<file path="config.mk">
export PLATFORM = ihp-sg13g2
export DESIGN_NAME = word_packer
export DESIGN_NICKNAME = d
export VERILOG_FILES = /design/src/rtl/word_packer.sv
export SDC_FILE = /design/constraint.sdc
export NUM_CORES = 1
export LEC_CHECK = 0
export ABC_CLOCK_PERIOD_IN_PS = 1500
export BUFFER_PORTS_ARGS = -buffer_cell sg13g2_buf_2
export CORE_MARGIN = 35
export CORE_UTILIZATION = 55
export DETAILED_ROUTE_END_ITERATION = 7
export PLACE_DENSITY = 0.82
export SLEW_MARGIN = 10
export SYNTH_ARGS = -nofsm -noshare
export SYNTH_HDL_FRONTEND = slang
export SYNTH_SLANG_ARGS = --single-unit
</file>
<file path="constraint.sdc">
create_clock -name clock -period 1.5 [get_ports clock]
set_input_delay 0.3 -clock clock [delete_from_list [all_inputs] [get_ports clock]]
set_output_delay 0.3 -clock clock [all_outputs]
set_load 0.01 [all_outputs]
</file>
<file path="src/rtl/word_packer.sv">
// Collects W-bit host words, most-significant first, into one K-bit block
// and hands it to a key/data register with a single-cycle write strobe.
module word_packer #(
  parameter int K = 128,
  parameter int W = 32
) (
  input  logic                   clock,
  input  logic                   reset_n,
  input  logic                   clear_i,
  input  logic                   valid_i,
  input  logic [W-1:0]           word_i,
  output logic                   ready_o,
  output logic                   we_o,
  output logic [K-1:0]           writeData_o,
  output logic [$clog2(K/W):0]   count_o,
  output logic                   busy_o
);

  localparam int N  = K / W;
  localparam int CW = $clog2(N) + 1;
  localparam logic [CW-1:0] LAST = CW'(N - 1);
  localparam logic [CW-1:0] FULL = CW'(N);

  typedef enum logic {FILL, EMIT} state_t;

  state_t        state, state_next;
  logic [K-1:0]  shreg, shreg_next, shifted;
  logic [CW-1:0] count_next;
  logic          we_next, busy_next;
  logic [K-1:0]  data_next;

  generate
    if (N == 1) begin : g_single
      assign shifted = word_i;
    end else begin : g_shift
      assign shifted = {shreg[K-W-1:0], word_i};
    end
  endgenerate

  assign ready_o = (state == FILL) && !clear_i;

  always_comb begin
    state_next = state;
    count_next = count_o;
    shreg_next = shreg;
    we_next    = 1'b0;
    data_next  = writeData_o;
    case (state)
      FILL: begin
        if (clear_i) begin
          count_next = '0;
          shreg_next = '0;
        end else if (valid_i) begin
          shreg_next = shifted;
          // The Nth word goes straight into the output register so the
          // strobe cycle presents the complete block.
          if (count_o == LAST) begin
            state_next = EMIT;
            count_next = FULL;
            we_next    = 1'b1;
            data_next  = shifted;
          end else begin
            count_next = count_o + 1'b1;
          end
        end
      end
      EMIT: begin
        state_next = FILL;
        count_next = '0;
      end
      default: state_next = FILL;
    endcase
    busy_next = (count_next != '0);
  end

  always_ff @(posedge clock or negedge reset_n) begin
    if (!reset_n) begin
      state       <= FILL;
      count_o     <= '0;
      shreg       <= '0;
      we_o        <= 1'b0;
      writeData_o <= '0;
      busy_o      <= 1'b0;
    end else begin
      state       <= state_next;
      count_o     <= count_next;
      shreg       <= shreg_next;
      we_o        <= we_next;
      writeData_o <= data_next;
      busy_o      <= busy_next;
    end
  end

endmodule

</file>
# [Yosys cells after proc, flatten, opt, wreduce, memory -nomap -nowiden]
# Cells that the tools add are included.
[op_classes] mul=0 n_div=0 addsub=1 n_shift=0 mux=11 n_bitwise=2 n_reduce_logical=6 order_cmp=0 eq_ne=1
[ops] operator="$mux W96" count=2
[ops] operator="$mux W3" count=3
[ops] operator="$pmux W3 S2" count=1
[ops] operator="$mux W1" count=4
[ops] operator="$reduce_and A4 Y1" count=1
[ops] operator="$add A3 B1 Y3 const B" count=1
[ops] operator="$eq A3 B2 Y1 const B" count=1
[ops] operator="$reduce_bool A3 Y1" count=1
[ops] operator="$not A1 Y1" count=2
[ops] operator="$pmux W1 S2" count=1
[ops] operator="$reduce_and A2 Y1" count=1
[ops] operator="$reduce_bool A2 Y1" count=1
[ops] operator="$logic_and A1 B1 Y1" count=1
[ops] operator="$logic_not A1 Y1" count=1
[totals] memories=0 ramBits=0 in_bits=36 rom_bits=0 latch_bits=0 reg_bits=230 out_inout_bits=134

# [Longest topological paths before layout]
# Gate-level depths: netlist of run 1.
[depth] ltp_word=6 depth_mapped=8

# [Least setup slack after synthesis of run 1]
# OpenSTA, ideal clock, no wires.
[synth_timing] kind="input-to-reg" from="in clear_i" to="reg writeData_o[0]" setup_ps=122 arrival_ps=1092 cell_stages=8 path_slack_ps=286 n_path_buf=4 cell_sequence="or2_1 > buf_4 > inv_8 > and4_1 > buf_8 > buf_16 > buf_16 > mux2_1"
[synth_between] elab_chain_cells=2
[synth_rtl] element="from (decl)" line_no="9" text="input logic clear_i,"
[synth_rtl] element="$not A1 Y1 (no source line)"
[synth_rtl] element="$reduce_and A4 Y1 (no source line)"
[synth_rtl] element="to (signal assigned)" line_no="89" text="writeData_o <= data_next;"
[synth_rtl] element="to (decl)" line_no="14" text="output logic [K-1:0] writeData_o,"
# Every way passes these cells.
# A chain may end at the register's enable or synchronous reset.

# [Worst setup path in the final report of run 1]
[layout_timing] from="reg state" to="out ready_o"
[layout_between] elab_chain_cells=2
[layout_rtl] element="from (decl)" line_no="26" text="state_t state, state_next;"
[layout_rtl] element="from (signal assigned)" line_no="85" text="state <= state_next;"
[layout_rtl] element="$not A1 Y1 (no source line)"
[layout_rtl] element="$logic_and A1 B1 Y1" line_no="40" text="assign ready_o = (state == FILL) && !clear_i;"
[layout_rtl] element="to (decl)" line_no="12" text="output logic ready_o,"
# Every way passes these cells.

==> impl_results.md, run 1 <==
- CTS Hold Bufs: 0
- CP endpoint kind: primary output
- Sw frac: 15.23%
- CTS resizes: 0
- Max-slew violations: 0
- Placed Cells: 959
- IO Count: 170
- Hold_sp: word_i[29]
- Tcrit/Tclk final: 90.69%
- Slew margin rel.: 90.72%
- Initial Util: 56.74%
- Kind of start point of the critical path: register
- Commonest non-fill, non-tap cells in the layout: dfrbpq_1, buf_2, mux2_1
- Buffers on Ports: 169
- Largest net degree at the start of global routing: 9
- Gr usage total: 6.847%
- Max-fanout violation count: 0
- Initial antenna violation count: 0
- Slowest cell on crit path: dfrbpq_1
- Worst Max-Slew Pin Slew: 232.6 ps
- RSZ-0062 raised after global routing: no
- TritonCTS clock tree: built
- CTS Sinks: 229
- Clock buffer depth: 3
- Post-synthesis register bit count: 229
- P_sw: 2287 uW
- Mapped Area: 16,860 um^2
- Row Count: 45
- Total die area: 60,070 um^2
- Antenna fix cells: 0
- R2r endpoint: writeData_o[8]
- Vias in the first global route: 6,385
- Drt first-iter violations: 292
- Post-route ant nets: 0
- Post-Layout Cell Count: 1,001
- CTS root buf: buf_8
- Wirelength per Cell: 31.79 um
- Hold path cells: 3
- Share of cells above drive strength 1: 24.18%
- Grt ovf: 0
- Critical path class: reg -> out
- Max-cap viol count: 0
- Top FF cell, synth: dfrbpq_1
- Core Area: 29,720 um^2
- Final WL: 31,820 um
- Internal Power: 12,730 uW
- Worst r2r src: state
- Syn Inst Count: 711
- Setup Skew: 8.992 ps
- Synthesized area per cell: 23.72 um^2
- H-tree depth: 3
- Commonest non-fill, non-tap cell in the layout: dfrbpq_1
- Post-CTS repair timing setup buffer count: 0
- Worst Hold Path EP: shreg[29]
- Largest stage delay, worst path: 210 ps
- Synthesis-to-finish area growth: 21.00%
- Worst-path cell chain: or2_1 -> inv_8 -> buf_1 -> buf_2
- Via count: 5,935
- Nets: 1,035
- R2r setup slk: 160 ps
- Clk pwr share: 35.3%
- Worst path arrival time: 1060 ps
- Worst EP required: 1200 ps
- Crit Path Max Fanout: 8
- Sequential fraction of the synthesis area: 66.53%
- Die width: 245.1 um
- Worst skew pair latency: 290 ps
- Status: completed
- Number of unique standard cell types used by synthesis: 20
- Chip height: 245.1 um
- Seq pwr share: 59.3%
- Synth top area cells: dfrbpq_1, mux2_1, nand3_1
- Drt drc: 0
- GPL Wtd Cong: 0.5502
- CTS buffer count: 38
- Syn. warnings: 1
- Final Setup Violations: 0
- Crit path launch: state
- TritonRoute pass-1 iters: 4
- Dpl hpwl: 24,530 um
- Area leader, netlist: dfrbpq_1
- Crit path time final: 1360 ps
- Logic pwr share: 5.4%
- Clock transition at path regs: 20 ps
- Endpoints failing hold: 0
- Hold Crit Class: in -> reg
- First-pass GRT wire length: 47,590 um
- Tapcells inserted: 0
- P_leak: 0.7550 uW
- Top-area cell type share of the netlist area: 66.53%
- Worst-case reg-to-reg path depth: 7
- Worst vdd ir: 0.007202 V
- Vias per inst: 5.929
- Hold_ws: 192.3 ps
- PD cells: 735.9 nW/um^2
- Fmax: 735.1 MHz
- Mapped Nets: 747
-- worst max-delay path by stage --
stage / slack, ps / endpoint
6_report: 140 / ready_o
5_1_grt: 30 / ready_o
4_1_cts: 90 / ready_o
3_5_place_dp: -10 / writeData_o[78]
3_3_place_gp: 30 / writeData_o[47]
2_1_floorplan: 290 / writeData_o[0]
-- synth_stat cells (2+ instances only) --
library cell	instances
mux2_1	128
nor2_1	6
buf_2	9
buf_8	3
o21ai_1	96
dfrbpq_1	229
buf_16	12
inv_1	97
nand3_1	97
xnor2_1	2
buf_1	23
-- critical path: cells and delay by family (launching register included) --
| family | cells | cell delay (ps) |
|---|---|---|
| flip-flops | 1 | 210 |
| AND/OR/NAND/NOR | 1 | 180 |
| buffers and inverters | 3 | 390 |
-- sequential cells by signal (all words and copies together) (netlist names) --
signal and flops:
count_o 3, state 1, writeData_o 128, shreg 96, busy_o 1
-- metrics by stage --
stage	power (uW)	TNS [ps]	worst slack (ps)	utilization, %	area [um^2]
4_1_cts	15100	0	94.78	68.66	20400
3_3_place_gp	9771	0	30.80	62.98	18720
3_5_place_dp	9795	-53.91	-14.04	62.98	18720
2_1_floorplan	9288	0	285.8	-	16860
5_1_grt	15400	0	34.58	68.66	20400
6_report	15010	0	139.7	68.66	20400
-- per-layer routing --
layer,global-route usage [%],part of all wire [%],vias up,wire (um)
Metal3,11.20,45,90,14250
Metal1,-,-,3156,-
Metal4,0.04215,1.8,4,585
Metal5,0,0.11,-,35
Metal2,16.69,53,2685,16950
-- power groups by stage --
stage / Clock, uW / Sequential [uW] / Combinational (uW)
floorplan: 0 / 8990 / 294
global placement: 0 / 8970 / 805
detailed placement: 0 / 8970 / 822
CTS: 5350 / 8910 / 829
global route: 5570 / 8940 / 891
finish: 5300 / 8910 / 808
-- cell families after synthesis --
family | count (synthesis) | synth area share (%)
xor+xnor | 3 | 0.2582
compound gates | 96 | 5.165
simple gates | 109 | 5.832
mux | 128 | 13.77
flops | 229 | 66.53
buf+inv | 146 | 8.446
-- cell type report --
cell class	instances	area [um^2]
clock buffer	42	1687
inverter	98	546.1
sequential	229	11220
timing repair buffer	296	2732
multi-input combinational	336	4220
fill	1248	9315
(Power assumes the default switching activity.)
==> inputs of run 2 (changes only) <==
--- a/config.mk
+++ b/config.mk
@@ -11,6 +11,7 @@
 export CORE_UTILIZATION = 55
 export DETAILED_ROUTE_END_ITERATION = 7
 export PLACE_DENSITY = 0.82
+export REMOVE_ABC_BUFFERS = 1
 export SLEW_MARGIN = 10
 export SYNTH_ARGS = -nofsm -noshare
 export SYNTH_HDL_FRONTEND = slang
==> run 2 against run 1 <==
Utilization barely moved. Flip-flop and latch count did not move. Die area did not move. Non-clock buffer count rose by 2. Sequential share of layout area barely moved. Critical endpoint unchanged. Highest routed layer unchanged.
==> impl_results.md, run 2 (synthesized netlist as in run 1, its figures left out) <==
- Crit path time final: 1299 ps (-61.37 ps)
- Nets: 1,037 (+0.19%)
- Core Area: 29,720 um^2 (unchanged)
- Total die area: 60,070 um^2 (unchanged)
- Tapcells inserted: 0 (unchanged)
- Metal2 Wirelength: 16,780 um (-1.0%)
- Largest net degree at the start of global routing: 9 (unchanged)
- Dpl hpwl: 24,520 um (about the same)
- Worst path arrival time: 1000 ps (-60 ps)
- Initial Util: 56.74% (unchanged)
- WL Metal3: 13,870 um (-2.7%)
- CTS Hold Bufs: 0 (unchanged)
- Worst-path cell chain: or2_1 -> inv_8 -> buf_2 -> buf_2
- CTS resizes: 0 (unchanged)
- Vias per inst: 5.881 (-0.80%)
- Post-route ant nets: 0 (unchanged)
- Slowest cell on crit path: or2_1
- Hold_ws: 192.2 ps (-0.07500 ps)
- TritonCTS clock tree: built
- Chip height: 245.1 um (unchanged)
- Wirelength per Cell: 31.19 um (-1.9%)
- Max-slew violations: 0 (unchanged)
- Commonest non-fill, non-tap cell in the layout: dfrbpq_1
- CTS buffer count: 38 (unchanged)
- P_leak: 0.7610 uW (+0.80%)
- Setup Skew: 4.811 ps (-4.181 ps)
- Hold Crit Class: in -> reg
- Antenna fix cells: 0 (unchanged)
- Number of flip-flops in the largest register: 128 (unchanged)
- Endpoints failing hold: 0 (unchanged)
- Final Setup Violations: 0 (unchanged)
- CTS root buf: buf_8
- Biggest regs: writeData_o (128), shreg (96), count_o (3)
- Largest register by flop count: writeData_o
- Largest stage delay, worst path: 200 ps (about the same)
- Final WL: 31,280 um (-1.7%)
- Final core occ: 68.70% (about the same)
- Grt ovf: 0 (unchanged)
- Post-CTS repair timing setup buffer count: 0 (unchanged)
- GPL Wtd Cong: 0.5487 (-0.27%)
- R2r setup slk: 230 ps (+70 ps)
- Synthesis-to-finish area growth: 21.08% (about the same)
- PD cells: 734.1 nW/um^2 (-0.24%)
- Buffers on Ports: 169 (unchanged)
- Share of cells above drive strength 1: 25.02% (+0.85 points)
- Status: completed
- Metal4 WL post-DR: 625 um (+6.8%)
- Gr usage total: 6.705% (-0.14 points)
- Tcrit/Tclk final: 86.60% (-4.1 points)
- H-tree depth: 3 (unchanged)
- RSZ-0062 raised after global routing: no
- Crit Path Max Fanout: 8 (unchanged)
- Row Count: 45 (unchanged)
- Worst EP required: 1200 ps (about the same)
- Worst Max-Slew Pin Slew: 223.1 ps (-9.502 ps)
- TritonRoute pass-1 iters: 4 (unchanged)
- Worst skew pair latency: 280 ps (about the same)
- Die width: 245.1 um (unchanged)
- Drt first-iter violations: 231 (-21%)
- Via count: 5,899 (-0.61%)
- Critical path class: reg -> out
- Drt drc: 0 (unchanged)
- Initial antenna violation count: 0 (unchanged)
- Commonest non-fill, non-tap cells in the layout: dfrbpq_1, buf_2, mux2_1, inv_1, nand3_1
- Fmax: 769.9 MHz (+4.7%)
- CTS Sinks: 229 (unchanged)
- Slew margin rel.: 91.10% (+0.38 points)
- CP endpoint kind: primary output
- IO Count: 170 (unchanged)
- Crit-path most repeated cell: buf_2
- Max-fanout violation count: 0 (unchanged)
- First-pass GRT wire length: 46,960 um (-1.3%)
- Clock buffer depth: 3 (unchanged)
- Kind of start point of the critical path: register
- Worst vdd ir: 0.005528 V (-23%)
- Vias in the first global route: 6,338 (-0.74%)
- Clock transition at path regs: 20 ps (about the same)
- Max-cap viol count: 0 (unchanged)
==> run 2: changes by cell type in the layout (fill, tap and decap cells not counted) <==
cell   delta
buf_2     +9
buf_1     -7
buf_4     +2
buf_8     -2
==> run 2: path summary, 6_finish.rpt <==
| path | start | to | cells after the start |
|---|---|---|---|
| setup reg to reg | state | writeData_o[77] | 7 |
| max in group asynchronous | reset_n | writeData_o[90] | 3 |
| hold reg to reg | shreg[21] | shreg[53] | 2 |
| min in group asynchronous | reset_n | writeData_o[65] | 2 |
| hold / removal | word_i[17] | shreg[17] | 3 |
| setup / recovery | state | ready_o | 4 |
==> run 2: per-layer routing <==
layer | GRT usage [%] | share of wire (%) | vias up
Metal1 | - | - | 3154
Metal2 | 16.47 | 54 | 2666
Metal3 | 10.90 | 44 | 77
Metal4 | 0 | 2.0 | 2
Metal5 | 0 | 0.016 | -
==> run 2: where the power goes <==
part           internal (uW)  switching [uW]
combinational            382             421
sequential              8770             143
clock                   3580            1690
==> run 2: layout make-up <==
type | count | area [um^2]
Multi-Input combinational cell | 336 | 4220
Clock buffer | 42 | 1687
Fill cell | 1205 | 9302
Sequential cell | 229 | 11220
Timing Repair Buffer | 298 | 2745
Inverter | 98 | 546.1
==> run 2: worst max-delay path: cells and delay by family, from the launching register on <==
kind                   cells  cell delay (ps)
DFF                        1              190
buffers and inverters      3              310
and+or+nand+nor            1              200
==> run 2: through the flow <==
stage                     TNS [ps]  area, um^2  power [uW]  cells  setup WS (ps)
after floorplan            -333540       15980        9256    663          -1739
after global placement           0       18720        9772    960          70.53
after detailed placement         0       18730        9799    961          33.27
after CTS                        0       20420       15070   1003          168.9
after global routing             0       20420       15360   1003          121.4
final                            0       20420       14990   1003          201.1
